==> config.mk <==
export PLATFORM = asap7
export DESIGN_NAME = muldiv_seq
export DESIGN_NICKNAME = d
export VERILOG_FILES = /design/src/rtl/muldiv_op_pkg.sv /design/src/rtl/muldiv_step.sv /design/src/rtl/muldiv_seq.sv
export SDC_FILE = /design/constraint.sdc
export NUM_CORES = 1
export LEC_CHECK = 0
export BUFFER_PORTS_ARGS = -buffer_cell BUFx2_ASAP7_75t_R
export CAP_MARGIN = 0
export CORE_ASPECT_RATIO = 0.7
export CORE_UTILIZATION = 39
export CORNER = BC
export CTS_CLUSTER_DIAMETER = 10
export DETAILED_ROUTE_END_ITERATION = 10
export PLACE_DENSITY = 0.59
export SLEW_MARGIN = 20
export SYNTH_ARGS = -nofsm -noshare
export SYNTH_HDL_FRONTEND = slang
export SYNTH_SLANG_ARGS = --single-unit
==> constraint.sdc <==
# times in ps, capacitances in fF
create_clock -name clk -period 1210 [get_ports clk]
set_input_delay 363 -clock clk [delete_from_list [all_inputs] [get_ports clk]]
set_output_delay 363 -clock clk [all_outputs]
set_load 10 [all_outputs]
==> src/rtl/muldiv_op_pkg.sv <==
// Shared types and constants for the RV32M iterative multiply/divide unit.
package muldiv_op_pkg;

  localparam int unsigned MULDIV_XLEN = 32;

  // funct3 encoding of the M-extension operations
  typedef enum logic [2:0] {
    MUL    = 3'd0,
    MULH   = 3'd1,
    MULHSU = 3'd2,
    MULHU  = 3'd3,
    DIV    = 3'd4,
    DIVU   = 3'd5,
    REM    = 3'd6,
    REMU   = 3'd7
  } muldiv_op_t;

  typedef enum logic [2:0] {
    ST_IDLE = 3'd0,
    ST_PREP = 3'd1,
    ST_CALC = 3'd2,
    ST_FIX  = 3'd3,
    ST_DONE = 3'd4
  } muldiv_state_t;

  localparam logic [MULDIV_XLEN-1:0] MIN_INT  = {1'b1, {(MULDIV_XLEN-1){1'b0}}};
  localparam logic [MULDIV_XLEN-1:0] ALL_ONES = {MULDIV_XLEN{1'b1}};

  function automatic logic op_is_div(input muldiv_op_t op);
    return op[2];
  endfunction

endpackage

==> src/rtl/muldiv_step.sv <==
// One radix-2 iteration: shift-add multiply or restoring divide on a double-width accumulator.
module muldiv_step #(
  parameter int unsigned XLEN = 32
) (
  input  logic              div_mode,
  input  logic [2*XLEN-1:0] acc,
  input  logic [XLEN-1:0]   operand,
  output logic [2*XLEN-1:0] acc_nxt,
  output logic              q_bit
);

  logic [XLEN:0] add_sum;
  logic [XLEN:0] trial;

  always_comb begin
    add_sum = {1'b0, acc[2*XLEN-1:XLEN]} + (acc[0] ? {1'b0, operand} : {(XLEN+1){1'b0}});
    // Remainder shifted left by one with the next dividend bit, minus the divisor
    trial   = acc[2*XLEN-1:XLEN-1] - {1'b0, operand};
    q_bit   = 1'b0;
    acc_nxt = {add_sum, acc[XLEN-1:1]};
    if (div_mode) begin
      q_bit   = ~trial[XLEN];
      acc_nxt = {(q_bit ? trial[XLEN-1:0] : acc[2*XLEN-2:XLEN-1]), acc[XLEN-2:0], 1'b0};
    end
  end

endmodule

==> src/rtl/muldiv_seq.sv <==
// Iterative RV32M multiply/divide sequencer with valid/ready request and response handshakes.
module muldiv_seq
  import muldiv_op_pkg::*;
#(
  parameter int unsigned XLEN  = MULDIV_XLEN,
  parameter int unsigned CNT_W = 5
) (
  input  logic            clk,
  input  logic            rst_n,
  input  logic            req_valid,
  output logic            req_ready,
  input  muldiv_op_t      req_op,
  input  logic [XLEN-1:0] req_a,
  input  logic [XLEN-1:0] req_b,
  input  logic            kill,
  output logic            resp_valid,
  input  logic            resp_ready,
  output logic [XLEN-1:0] resp_data,
  output logic            busy
);

  muldiv_state_t     state_q, state_nxt;
  muldiv_op_t        op_q;
  logic [XLEN-1:0]   a_q, b_q, opnd_q;
  logic [2*XLEN-1:0] acc_q;
  logic [CNT_W-1:0]  cnt_q;
  logic              neg_q, rneg_q;

  logic              a_sgn, b_sgn, div_zero, div_ovf, special;
  logic [XLEN-1:0]   abs_a, abs_b, special_res, fix_res;
  logic [2*XLEN-1:0] prod, step_acc;
  logic [XLEN-1:0]   quo, rem;
  logic              step_q;
  logic              last_iter;

  muldiv_step #(.XLEN(XLEN)) u_step (
    .div_mode (op_is_div(op_q)),
    .acc      (acc_q),
    .operand  (opnd_q),
    .acc_nxt  (step_acc),
    .q_bit    (step_q)
  );

  // Operand conditioning and special-case detection for the PREP cycle
  always_comb begin
    a_sgn    = a_q[XLEN-1] & (op_q inside {MULH, MULHSU, DIV, REM});
    b_sgn    = b_q[XLEN-1] & (op_q inside {MULH, DIV, REM});
    abs_a    = a_sgn ? -a_q : a_q;
    abs_b    = b_sgn ? -b_q : b_q;
    div_zero = op_is_div(op_q) && (b_q == '0);
    div_ovf  = (op_q inside {DIV, REM}) && (a_q == MIN_INT) && (b_q == ALL_ONES);
    special  = div_zero | div_ovf;
    if (div_zero) special_res = op_q[1] ? a_q : ALL_ONES;
    else          special_res = op_q[1] ? '0 : MIN_INT;
  end

  // Sign correction and result selection for the FIX cycle
  always_comb begin
    prod = neg_q  ? -acc_q : acc_q;
    quo  = neg_q  ? -acc_q[XLEN-1:0] : acc_q[XLEN-1:0];
    rem  = rneg_q ? -acc_q[2*XLEN-1:XLEN] : acc_q[2*XLEN-1:XLEN];
    unique case (op_q)
      MUL:                  fix_res = acc_q[XLEN-1:0];
      MULH, MULHSU, MULHU:  fix_res = prod[2*XLEN-1:XLEN];
      DIV, DIVU:            fix_res = quo;
      default:              fix_res = rem;
    endcase
  end

  assign last_iter = (cnt_q == CNT_W'(XLEN-1));

  always_comb begin
    state_nxt = state_q;
    unique case (state_q)
      ST_IDLE: if (!kill && req_valid) state_nxt = ST_PREP;
      ST_PREP: state_nxt = kill ? ST_IDLE : (special ? ST_DONE : ST_CALC);
      ST_CALC: if (kill) state_nxt = ST_IDLE;
               else if (last_iter) state_nxt = ST_FIX;
      ST_FIX:  state_nxt = kill ? ST_IDLE : ST_DONE;
      ST_DONE: if (kill || resp_ready) state_nxt = ST_IDLE;
      default: state_nxt = ST_IDLE;
    endcase
  end

  always_ff @(posedge clk or negedge rst_n) begin
    if (!rst_n) begin
      state_q    <= ST_IDLE;
      req_ready  <= 1'b1;
      resp_valid <= 1'b0;
      busy       <= 1'b0;
      resp_data  <= '0;
      op_q       <= MUL;
      a_q        <= '0;
      b_q        <= '0;
      opnd_q     <= '0;
      acc_q      <= '0;
      cnt_q      <= '0;
      neg_q      <= 1'b0;
      rneg_q     <= 1'b0;
    end else begin
      state_q    <= state_nxt;
      req_ready  <= (state_nxt == ST_IDLE);
      resp_valid <= (state_nxt == ST_DONE);
      busy       <= (state_nxt != ST_IDLE);
      unique case (state_q)
        ST_IDLE: if (state_nxt == ST_PREP) begin
          op_q <= req_op;
          a_q  <= req_a;
          b_q  <= req_b;
        end
        ST_PREP: begin
          acc_q  <= {{XLEN{1'b0}}, abs_a};
          opnd_q <= abs_b;
          neg_q  <= a_sgn ^ b_sgn;
          rneg_q <= a_sgn;
          cnt_q  <= '0;
          if (state_nxt == ST_DONE) resp_data <= special_res;
        end
        ST_CALC: begin
          acc_q <= {step_acc[2*XLEN-1:1], step_acc[0] | step_q};
          cnt_q <= last_iter ? '0 : cnt_q + CNT_W'(1);
        end
        ST_FIX: if (state_nxt == ST_DONE) resp_data <= fix_res;
        default: ;
      endcase
    end
  end

endmodule

Yosys cells after proc, flatten, opt, wreduce, memory -nomap -nowiden
Index checks and enable logic that the tools add are counted.
- register bits after elaboration: 208
- input port bits: 72
- output and inout port bits: 35
- logic and storage cells: 91
- $add $sub $neg: 8
- eq/ne operators: 17
- multiplexer cells: 27
- bitwise operators: 6
- reduce and logical (&&, ||, !) cells: 20
- operators with widths (cell ; number):
    two-way mux 32 bit ; 11
    two-way mux 64 bit ; 2
    negator 32 bit ; 4
    one-hot mux 64 bit (2 select lines) ; 1
    one-hot mux 32 bit (3 select lines) ; 1
    equality test 32 bit, second input constant ; 2
    negator 64 bit ; 1
    one-hot mux 32 bit (2 select lines) ; 1
    adder 32 x 33 -> 33 bit ; 1
    subtractor 33 x 32 -> 33 bit ; 1
    logical NOT 32 bit ; 1
    two-way mux 3 bit ; 7
    equality test 3 bit, second input constant ; 5
    one-hot mux 3 bit (5 select lines) ; 1
    equality test 3 x 2 -> 1 bit, second input constant ; 4
    one-hot mux 5 bit (2 select lines) ; 1
    equality test 3 x 1 -> 1 bit, second input constant ; 3
    logical NOT 3 bit ; 3
    nonzero test 2 bit ; 3
    nonzero test 3 bit ; 2
    adder 5 x 1 -> 5 bit, second input constant ; 1
    equality test 5 bit, second input constant ; 1
    two-way mux 5 bit ; 1
    logical AND 1 bit ; 4
    other kinds (13) ; 16

Longest topological paths before layout
Gate-level depths: netlist of run 1.
- depth in word-level cells: 11
- depth in mapped cells: 18
- mapped depth without buffers: 13

Hierarchy
From an unflattened synthesis of run 1, not the netlist that was laid out.
- cells, all modules: 2667
- area total of the unflattened synthesis: 325.163 um^2
- modules (own cells, without submodules) (module ; instances ; cells each ; area each (um^2) ; sequential area each (um^2)):
    muldiv_seq ; 1 ; 1666 ; 219.910 ; 78.470
    muldiv_step ; 1 ; 1001 ; 105.253 ; 0.000

Least setup slack after synthesis of run 1
No wires, ideal clock.
- path kind: input to register
- from: input kill
- to: register a_q[28]
- library setup time: 5.4 ps
- data arrival time: 490.5 ps
- data required time: 1204.6 ps
- setup slack: 714.2 ps
- stages: 6
- path buffers: 2
- path through: INVx1 -> AND5x1 -> BUFx2 -> BUFx2 -> NOR2x1 -> AO21x1
- cells in the longest elaborated chain, start to end: 6
- elaborated cells on any way between the ends: 11
- those cells by class: eq/ne (1); mux (6); reduce/logical (4)
- ends and longest elaborated chain (item ; line ; source):
    start, declared ; muldiv_seq.sv:15 ; input logic kill,
    logical NOT 1 bit ; muldiv_seq.sv:75 ; ST_IDLE: if (!kill && req_valid) state_nxt = ST_PREP;
    logical AND 1 bit ; muldiv_seq.sv:75 ;
    two-way mux 3 bit ; muldiv_seq.sv:75 ;
    one-hot mux 3 bit (5 select lines) (*) ; muldiv_seq.sv:74 ; unique case (state_q)
    equality test 3 x 1 -> 1 bit (*) ; muldiv_seq.sv:106 ; ST_IDLE: if (state_nxt == ST_PREP) begin
    AND reduction 2 bit (no source line) (*) ; -- ;
    end signal, assigned ; muldiv_seq.sv:108 ; a_q <= req_a;
    end, declared ; muldiv_seq.sv:24 ; logic [XLEN-1:0] a_q, b_q, opnd_q;
Every way passes the cells marked *; elsewhere a longest branch is shown, timed or not.
A chain may end at the register's enable or synchronous reset.

Worst setup path in the final report of run 1
- from: register resp_valid
- to: output resp_valid
- RTL lines (item ; line ; source):
    start, declared ; muldiv_seq.sv:16 ; output logic resp_valid,
    start signal, assigned ; muldiv_seq.sv:103 ; resp_valid <= (state_nxt == ST_DONE);
No word-level cell between the ends.

==> impl_metrics.json, run 1 <==
{
  "cts_tree": "done",
  "crit_slowest_cell": "DFFASRHQNx1",
  "cp.buffers_inverters": 2,
  "cts_buffer_depth": 3,
  "switchingPower_mw": 1.19,
  "critical_path.startpoint": "resp_valid",
  "die_area_um2": 918,
  "via_count": 24766,
  "max_freq_ghz": 1.78,
  "overflow": 0,
  "io_pins": 107,
  "path_clk_slew_ps": 13,
  "rows": 87,
  "h-tree-depth": 1,
  "dr.pass1.iters": 4,
  "holdWs_ps": 42.6,
  "core_um2": 793,
  "max-vdd-ir-drop_v": 0.00237,
  "p_leak_nw": 198,
  "rsz0062_at_grt": "no",
  "grt_first_pass_wirelength_mm": 12.8,
  "dpl.hpwl_mm": 6.52,
  "slew_violations": 0,
  "area_growth_pct": 5.16,
  "postCtsResizedCells": 0,
  "end_kind": "output pin",
  "grt_max_degree": 84,
  "r2r-start": "acc_q[32]",
  "max-cap-violations": 0,
  "dp.cells": 2802,
  "synth-seq-cells": 207,
  "die_h_um": 25.7,
  "power.internal_mw": 1.50,
  "postCtsHoldBufs": 0,
  "synth_area_um2": 312,
  "setup_viol": 0,
  "dieWidth_um": 35.8,
  "clock_latency_ps": 69,
  "crit_required_ps": 847,
  "crit_path_start_kind": "register",
  "postSynth.asyncResetShare_pct": 100,
  "clock-root-buffer": "BUFx8",
  "fin_ws_ps": 647,
  "synth_area_leaders": "DFFASRHQNx1 25%, XNOR2x2 12%, AO21x1 9.6%, AND2x2 4.8%, OA21x2 4.8%",
  "cp.arrival_ps": 200,
  "clockPowerShare_pct": 9.9,
  "slew_headroom_pct": 17.7,
  "hold_violations": 0,
  "numCtsBuffers": 16,
  "track_usage_pct": 11.0,
  "wl_mm": 8.73,
  "finalSetupTns_ps": 0,
  "cts.sinks": 207,
  "ys_types": 50,
  "period_share_pct": 46.5,
  "crit_chain": "INVx1 > BUFx2",
  "fin_nets": 2677,
  "initial_core_util_pct": 39.3,
  "grt_pass1_vias": 21252,
  "seqPwrFrac_pct": 23.1,
  "cp_max_fo": 8,
  "detail_route.iter0.violations": 705,
  "min_path_type": "register to register",
  "cpLargestDelayFamily": "buffers and inverters",
  "skew_ps": 7.85,
  "port_buffers": 106,
  "diodes": 0,
  "wl_per_cell_um": 3.08,
  "drive_gt1_share_pct": 35.6,
  "drt-vias-per-instance": 8.75,
  "fin_util_pct": 41.3,
  "fillCellCount": 3988,
  "instances_no_fill": 2831,
  "status": "complete, no violations",
  "gp_congestion": 0.616,
  "cpPeakStageDelay_ps": 62,
  "path_class": "register to output pin",
  "power_density_nw_per_um2": 8210,
  "syn_avg_cell_area_um2": 0.126,
  "postCtsSetupBuffers": 0,
  "power_frac_comb_pct": 67.0,
  "ant_nets": 0,
  "dp_slack_ps": 628,
  "period_minus_slack_ps": 563,
  "synth_cells": 2477,
  "p_sw_share_pct": 44.2,
  "yosysWarnings": 1,
  "synth_ff_type": "DFFASRHQNx1",
  "min-delay-start": "resp_data[31]",
  "synth_top_area_share_pct": 25.2,
  "route.detailed.drc": 0,
  "ys_seq_area_share_pct": 25.2,
  "worst_pin_slew_ps": 263,
  "yosysTopAreaCell": "DFFASRHQNx1"
}
[placed cells by master (no fill, tap or decap), drive strengths merged, types with 3 or more instances in the layout]
cell	instances
AO21	342
XNOR2	236
DFFASRHQN	207
TIEHI	207
AND2	171
NOR2	170
INV	151
OA21	146
BUF	142
NAND2	105
AND3	96
OR3	67
OA211	64
OAI21	60
AO32	55
AOI21	49
OR2	49
AO221	46
AND4	44
MAJ	30
XOR2	29
OR4	24
AND5	21
AO22	15
OA31	12
AOI211	9
AO31	8
NAND3	8
OA22	7
AO222	7
NOR3	7
CKINVDC	6
OAI22	5
OA222	4
OR5	3
AO211	3
[path summary, 6_finish.rpt]
path,endpoint,slack (ps),cells past startpoint
max,resp_valid,647,2
min,resp_data[31],43,1
max reg2reg,acc_q[56],696,11
min reg2reg,resp_data[31],43,1
max in group asynchronous,opnd_q[21],760,2
min in group asynchronous,busy,308,1
[final cells by class]
class	count	area (um^2)	share of cell area [%]
tie	207	9.05	2.76
tap	218	6.36	1.94
timing repair buffer	120	9.39	2.87
clock inverter	6	2.13	0.650
multi-input combinational	1900	210	63.9
inverter	151	6.77	2.06
sequential	207	78.5	23.9
clock buffer	22	6.01	1.83
[power groups by stage]
stage	registers, mW	logic, mW	clock network [mW]
after floorplan	0.434	1.80	0
after global placement	0.619	1.77	0
after detailed placement	0.621	1.78	0
after CTS	0.616	1.78	0.268
after global routing	0.631	1.86	0.277
final	0.621	1.80	0.266
[worst register-to-register path: stages (launching register included)]
cell	delay [ps]
DFFASRHQNx1	87
FAx1	44
OR2x2	26
OA211x2	29
OA21x2	23
OA21x2	22
OR3x1	29
AOI211x1	74
NOR2x1	91
OR3x1	44
AO32x1	22
AO21x1	17
[cells in the mapped netlist (all sizes together), types with 49 or more instances]
cell type and n:
OR2 49, NAND2 105, AO32 55, AO21 342
AND2 171, AOI21 49, OR3 67, DFFASRHQN 207
INV 151, OA21 146, AND3 96, BUF 218
XNOR2 236, OAI21 60, NOR2 170, OA211 64
[state kept, by name, summed over array words and instances, names as in the netlist]
register and cells:
a_q 32, acc_q 64, b_q 32, busy 1, cnt_q 5, neg_q 1, op_q 3, opnd_q 32
req_ready 1, resp_data 32, resp_valid 1, rneg_q 1, state_q 2
[metrics by stage]
stage                     area (um^2)  total power [mW]
final                             328              2.69
after global placement            319              2.39
after CTS                         327              2.67
after global routing              328              2.77
after detailed placement          319              2.40
after floorplan                   321              2.23
[kinds of logic after synthesis]
family | Yosys count | synth area share [%]
XOR/XNOR | 265 | 13.7
adder cells (fa/ha/maj) | 32 | 1.39
other | 1 | 0.0140
AND/OR/NAND/NOR | 765 | 22.7
AO/OA/AOI/OAI | 838 | 29.4
flip-flops | 207 | 25.2
buffers and inverters | 369 | 7.63
[routing by layer]
layer / vias to the layer above / GRT usage, % / wire (um) / part of all wire (%)
M1: 8719 / - / - / -
M2: 13855 / 30.8 / 3580 / 41
M3: 2057 / 18.8 / 3670 / 42
M4: 135 / 3.67 / 1360 / 16
M5: 0 / 1.11 / 132 / 1.5
M6: 0 / 0 / 0 / 0
M7: - / 0 / 0 / 0
No activity file was read; power rests on OpenSTA's default activity.
==> run 2: changes to the inputs <==
--- a/config.mk
+++ b/config.mk
@@ -12,7 +12,7 @@
 export CORNER = BC
 export CTS_CLUSTER_DIAMETER = 10
 export DETAILED_ROUTE_END_ITERATION = 10
-export PLACE_DENSITY = 0.59
+export PLACE_DENSITY = 0.61
 export SLEW_MARGIN = 20
 export SYNTH_ARGS = -nofsm -noshare
 export SYNTH_HDL_FRONTEND = slang
==> constraint.sdc (replaced) <==
# times in ps, capacitances in fF
create_clock -name clk -period 460 [get_ports clk]
set_input_delay 138 -clock clk [delete_from_list [all_inputs] [get_ports clk]]
set_output_delay 138 -clock clk [all_outputs]
set_load 10 [all_outputs]
==> impl_metrics.json, run 2 (same netlist as run 1, synthesis figures left out) <==
{
  "status": "complete, no violations",
  "die_area_um2": 918,
  "numCtsBuffers": 16,
  "top_register": "acc_q",
  "m2_length_mm": 3.80,
  "finalSetupTns_ps": 0,
  "max-vdd-ir-drop_v": 0.00602,
  "grt_first_pass_wirelength_mm": 13.2,
  "crit_required_ps": 511,
  "slew_headroom_pct": 28.7,
  "power_density_nw_per_um2": 21600,
  "cp.arrival_ps": 476,
  "rsz0062_at_grt": "no",
  "period_minus_slack_ps": 425,
  "cts_tree": "done",
  "cts_buffer_depth": 3,
  "drt-vias-per-instance": 8.77,
  "end_kind": "register",
  "area_growth_pct": 6.88,
  "cp.buffers_inverters": 2,
  "dr.pass1.iters": 4,
  "largest_reg_flops": 64,
  "dr_wl_m3_mm": 3.72,
  "cts.sinks": 207,
  "port_buffers": 106,
  "multi_input_area_um2": 210,
  "drive_gt1_share_pct": 37.1,
  "grt_max_degree": 76,
  "min_path_type": "register to register",
  "path_clk_slew_ps": 14,
  "core_um2": 793,
  "wl_mm": 9.07,
  "postCtsResizedCells": 0,
  "fin_util_pct": 42.0,
  "layout_common_cells": "341 x AO21x1, 228 x XNOR2x2, 207 x DFFASRHQNx1, 207 x TIEHIx1, 171 x AND2x2",
  "clock-root-buffer": "BUFx8",
  "setup_viol": 0,
  "wl_m4_mm": 1.40,
  "grt_pass1_vias": 21337,
  "skew_ps": 8.59,
  "worst_pin_slew_ps": 228,
  "detail_route.iter0.violations": 708,
  "dieWidth_um": 35.8,
  "cpLargestDelayFamily": "compound AO/OA/AOI/OAI gates",
  "io_pins": 107,
  "dpl.hpwl_mm": 7.05,
  "mostFrequentLayoutCell": "AO21x1",
  "max-cap-violations": 0,
  "gp_congestion": 0.623,
  "fillCellCount": 3939,
  "slew_violations": 0,
  "period_share_pct": 92.4,
  "crit_chain": "BUFx6f > BUFx6f > NOR2x1 > XNOR2x2 > AND2x2 > NAND3x1 > OA22x2 > OA31x2 > OA21x2 > XNOR2x2 > AO32x1 > AO31x2",
  "max_freq_ghz": 2.35,
  "postCtsHoldBufs": 0,
  "diodes": 0,
  "p_leak_nw": 204,
  "ant_nets": 0,
  "cpPeakStageDelay_ps": 68,
  "wl_per_cell_um": 3.14,
  "rows": 87,
  "crit_path_start_kind": "register",
  "initial_core_util_pct": 39.3,
  "postCtsSetupBuffers": 0,
  "clock_latency_ps": 70,
  "overflow": 0,
  "crit_slowest_cell": "DFFASRHQNx1",
  "fin_nets": 2739,
  "r2r_setup_slack_ps": 35,
  "route.detailed.drc": 0,
  "via_count": 25365,
  "path_class": "register to register",
  "hold_violations": 0,
  "die_h_um": 25.7,
  "cp_max_fo": 47,
  "register_area_um2": 78.5,
  "h-tree-depth": 1,
  "track_usage_pct": 11.4
}
-- run 2: cell types whose count changed in the layout (fill, tap and decap cells not counted), moves of 2 or more --
cell and delta:
BUFx3 +54, BUFx12 -2, INVx3 +2, BUFx8 -2
CKINVDCx8 -3, BUFx6f +9
-- run 2: report_power, final --
part / switching [mW] / total, mW / leakage [nW] / internal (mW)
sequential: 0.526 / 1.46 / 23.7 / 0.933
combinational: 2.38 / 5.05 / 174 / 2.67
clock: 0.329 / 0.673 / 6.47 / 0.344
-- run 2: area by class of cell --
class / instances / share of cell area [%]
Tap cell: 218 / 1.91
Inverter: 151 / 2.03
Sequential cell: 207 / 23.6
Clock buffer: 18 / 1.56
Tie cell: 207 / 2.72
Timing Repair Buffer: 182 / 4.54
Clock inverter: 10 / 0.784
Multi-Input combinational cell: 1900 / 62.9
-- run 2: per-stage QoR --
stage	power [mW]	std cells	instance area, um^2	hold WS, ps	worst slack, ps
finish	7.18	2893	333	41.8	34.8
global placement	6.41	2865	325	42.5	63.0
global route	7.37	2893	333	44.7	33.6
detailed placement	6.44	2865	325	43.3	57.8
floorplan	5.88	2683	321	38.1	1.30
CTS	7.12	2893	333	43.5	50.1
-- run 2: layer usage --
metal	global-route usage, %	up-vias	share of wire, %
M2	32.0	14269	42
M1	-	8848	-
M6	0	0	0.077
M4	4.42	156	15
M5	1.11	6	1.6
M7	0	-	0
M3	19.0	2086	41
-- run 2: final timing paths --
check                      depth (start not counted)             to     startpoint
max                                               12      acc_q[61]       acc_q[0]
min                                                1  resp_data[31]  resp_data[31]
max reg2reg                                       12      acc_q[61]       acc_q[0]
min reg2reg                                        1  resp_data[31]  resp_data[31]
max in group asynchronous                          2      acc_q[62]          rst_n
min in group asynchronous                          1           busy          rst_n
==> run 3: changes to the inputs <==
--- a/config.mk
+++ b/config.mk
@@ -5,6 +5,7 @@
 export SDC_FILE = /design/constraint.sdc
 export NUM_CORES = 1
 export LEC_CHECK = 0
+export ABC_CLOCK_PERIOD_IN_PS = 460
 export BUFFER_PORTS_ARGS = -buffer_cell BUFx2_ASAP7_75t_R
 export CAP_MARGIN = 0
 export CORE_ASPECT_RATIO = 0.7
@@ -12,7 +13,7 @@
 export CORNER = BC
 export CTS_CLUSTER_DIAMETER = 10
 export DETAILED_ROUTE_END_ITERATION = 10
-export PLACE_DENSITY = 0.61
+export PLACE_DENSITY = 0.56
 export SLEW_MARGIN = 20
 export SYNTH_ARGS = -nofsm -noshare
 export SYNTH_HDL_FRONTEND = slang
==> impl_metrics.json, run 3 (same netlist as run 1, synthesis figures left out) <==
{
  "switchingPower_mw": 3.26,
  "grt_max_degree": 69,
  "track_usage_pct": 11.8,
  "numCtsBuffers": 17,
  "r2r-start": "opnd_q[0]",
  "rsz0062_at_grt": "no",
  "route.detailed.drc": 0,
  "largest_reg_flops": 64,
  "die_area_um2": 918,
  "worst_pin_slew_ps": 219,
  "p_leak_nw": 204,
  "whs_path_depth": 1,
  "slew_headroom_pct": 31.6,
  "period_minus_slack_ps": 413,
  "dr.pass1.iters": 6,
  "top_register": "acc_q",
  "p_sw_share_pct": 45.1,
  "crit_required_ps": 521,
  "fin_area_um2": 333,
  "seqPwrFrac_pct": 20.4,
  "highest_layer": "M7",
  "dpl.hpwl_mm": 7.32,
  "core_um2": 793,
  "cp_max_fo": 14,
  "layout_common_cells": "341 x AO21x1, 228 x XNOR2x2, 207 x DFFASRHQNx1, 207 x TIEHIx1, 171 x AND2x2",
  "via_count": 25273,
  "rr_worst_depth": 13,
  "postCtsResizedCells": 0,
  "postCtsHoldBufs": 0,
  "fillCellCount": 4075,
  "max_freq_ghz": 2.42,
  "grt_pass1_vias": 21497,
  "initial_core_util_pct": 39.3,
  "m2_length_mm": 3.99,
  "clock-root-buffer": "BUFx8",
  "finalSetupTns_ps": 0,
  "cts_buffer_depth": 3,
  "power.internal_mw": 3.96,
  "rr_endpoint": "acc_q[56]",
  "min_path_type": "register to register",
  "gp_congestion": 0.631,
  "period_share_pct": 89.8,
  "power_density_nw_per_um2": 21700,
  "min_to": "resp_data[31]",
  "wl_per_cell_um": 3.23,
  "area_growth_pct": 6.89,
  "postCtsSetupBuffers": 0,
  "hold_violations": 0,
  "cts_tree": "done",
  "cts.sinks": 207,
  "end_kind": "register",
  "power_frac_comb_pct": 70.1,
  "die_h_um": 25.7,
  "crit_path_start_kind": "register",
  "drive_gt1_share_pct": 37.2,
  "mostFrequentLayoutCell": "AO21x1",
  "wl_m4_mm": 1.41,
  "overflow": 0,
  "drt-vias-per-instance": 8.73,
  "status": "complete, no violations",
  "rows": 87,
  "dr_wl_m3_mm": 3.80,
  "setup_viol": 0,
  "cp.arrival_ps": 474,
  "max-vdd-ir-drop_v": 0.00643,
  "slew_violations": 0,
  "wl_mm": 9.35,
  "ant_nets": 0,
  "post_dp_cell_area_um2": 325,
  "skew_ps": 10.3,
  "dieWidth_um": 35.8,
  "clockPowerShare_pct": 9.5,
  "h-tree-depth": 1,
  "diodes": 0,
  "fin_util_pct": 42.0,
  "path_class": "register to register",
  "min-delay-start": "resp_data[31]",
  "io_pins": 107,
  "detail_route.iter0.violations": 769,
  "clock_latency_ps": 73,
  "max-cap-violations": 0,
  "path_clk_slew_ps": 14,
  "grt_first_pass_wirelength_mm": 13.5,
  "port_buffers": 106,
  "r2r_setup_slack_ps": 47,
  "fin_nets": 2741
}
-- run 3: worst max-delay path by stage --
stage | from | endpoint | slack [ps] | cells past startpoint
2_1_floorplan | acc_q[0] | acc_q[61] | 1 | 18
3_3_place_gp | opnd_q[0] | acc_q[56] | 65 | 13
6_report | opnd_q[0] | acc_q[56] | 47 | 13
4_1_cts | opnd_q[0] | acc_q[56] | 53 | 13
3_5_place_dp | opnd_q[0] | acc_q[56] | 62 | 13
5_1_grt | opnd_q[0] | acc_q[56] | 36 | 13
-- run 3: power groups by stage --
stage               Clock, mW  Combinational (mW)  Sequential (mW)
CTS                     0.689                5.01             1.47
global route            0.709                5.22             1.50
finish                  0.683                5.06             1.47
global placement            0                4.99             1.47
floorplan                   0                4.73             1.14
detailed placement          0                5.00             1.48
-- run 3: cell type report --
cell class	count	area (um^2)	share of cell area (%)
clock buffer	21	5.41	1.62
tie	207	9.05	2.72
tap	218	6.36	1.91
multi-input combinational	1900	210	62.9
sequential	207	78.5	23.6
clock inverter	8	2.33	0.700
timing repair buffer	183	15.2	4.56
inverter	151	6.77	2.03
-- run 3: worst max-delay path: stages (launching register included) --
cell and delay, ps:
DFFASRHQNx1 52, INVx1 19, AND2x2 20, FAx1 20, OR2x2 23, OA211x2 29, OA21x2 23, OA21x2 22
OR3x1 29, AOI211x1 33, NOR2x1 57, OR3x1 32, AO32x1 22, AO21x1 16
-- run 3: metal layers --
layer,global-route usage [%],up-vias
M3,19.4,1902
M7,0,-
M1,-,8849
M6,0,2
M2,32.6,14353
M4,5.27,163
M5,1.28,4
-- run 3: stage by stage --
step / hold WS [ps] / worst slack [ps] / power, mW / instances
detailed placement: 43.4 / 62.1 / 6.48 / 2866
finish: 44.1 / 46.9 / 7.22 / 2895
CTS: 43.6 / 53.3 / 7.17 / 2895
global placement: 42.2 / 65.4 / 6.46 / 2866
floorplan: 38.1 / 1.30 / 5.88 / 2683
global route: 44.4 / 35.6 / 7.42 / 2895
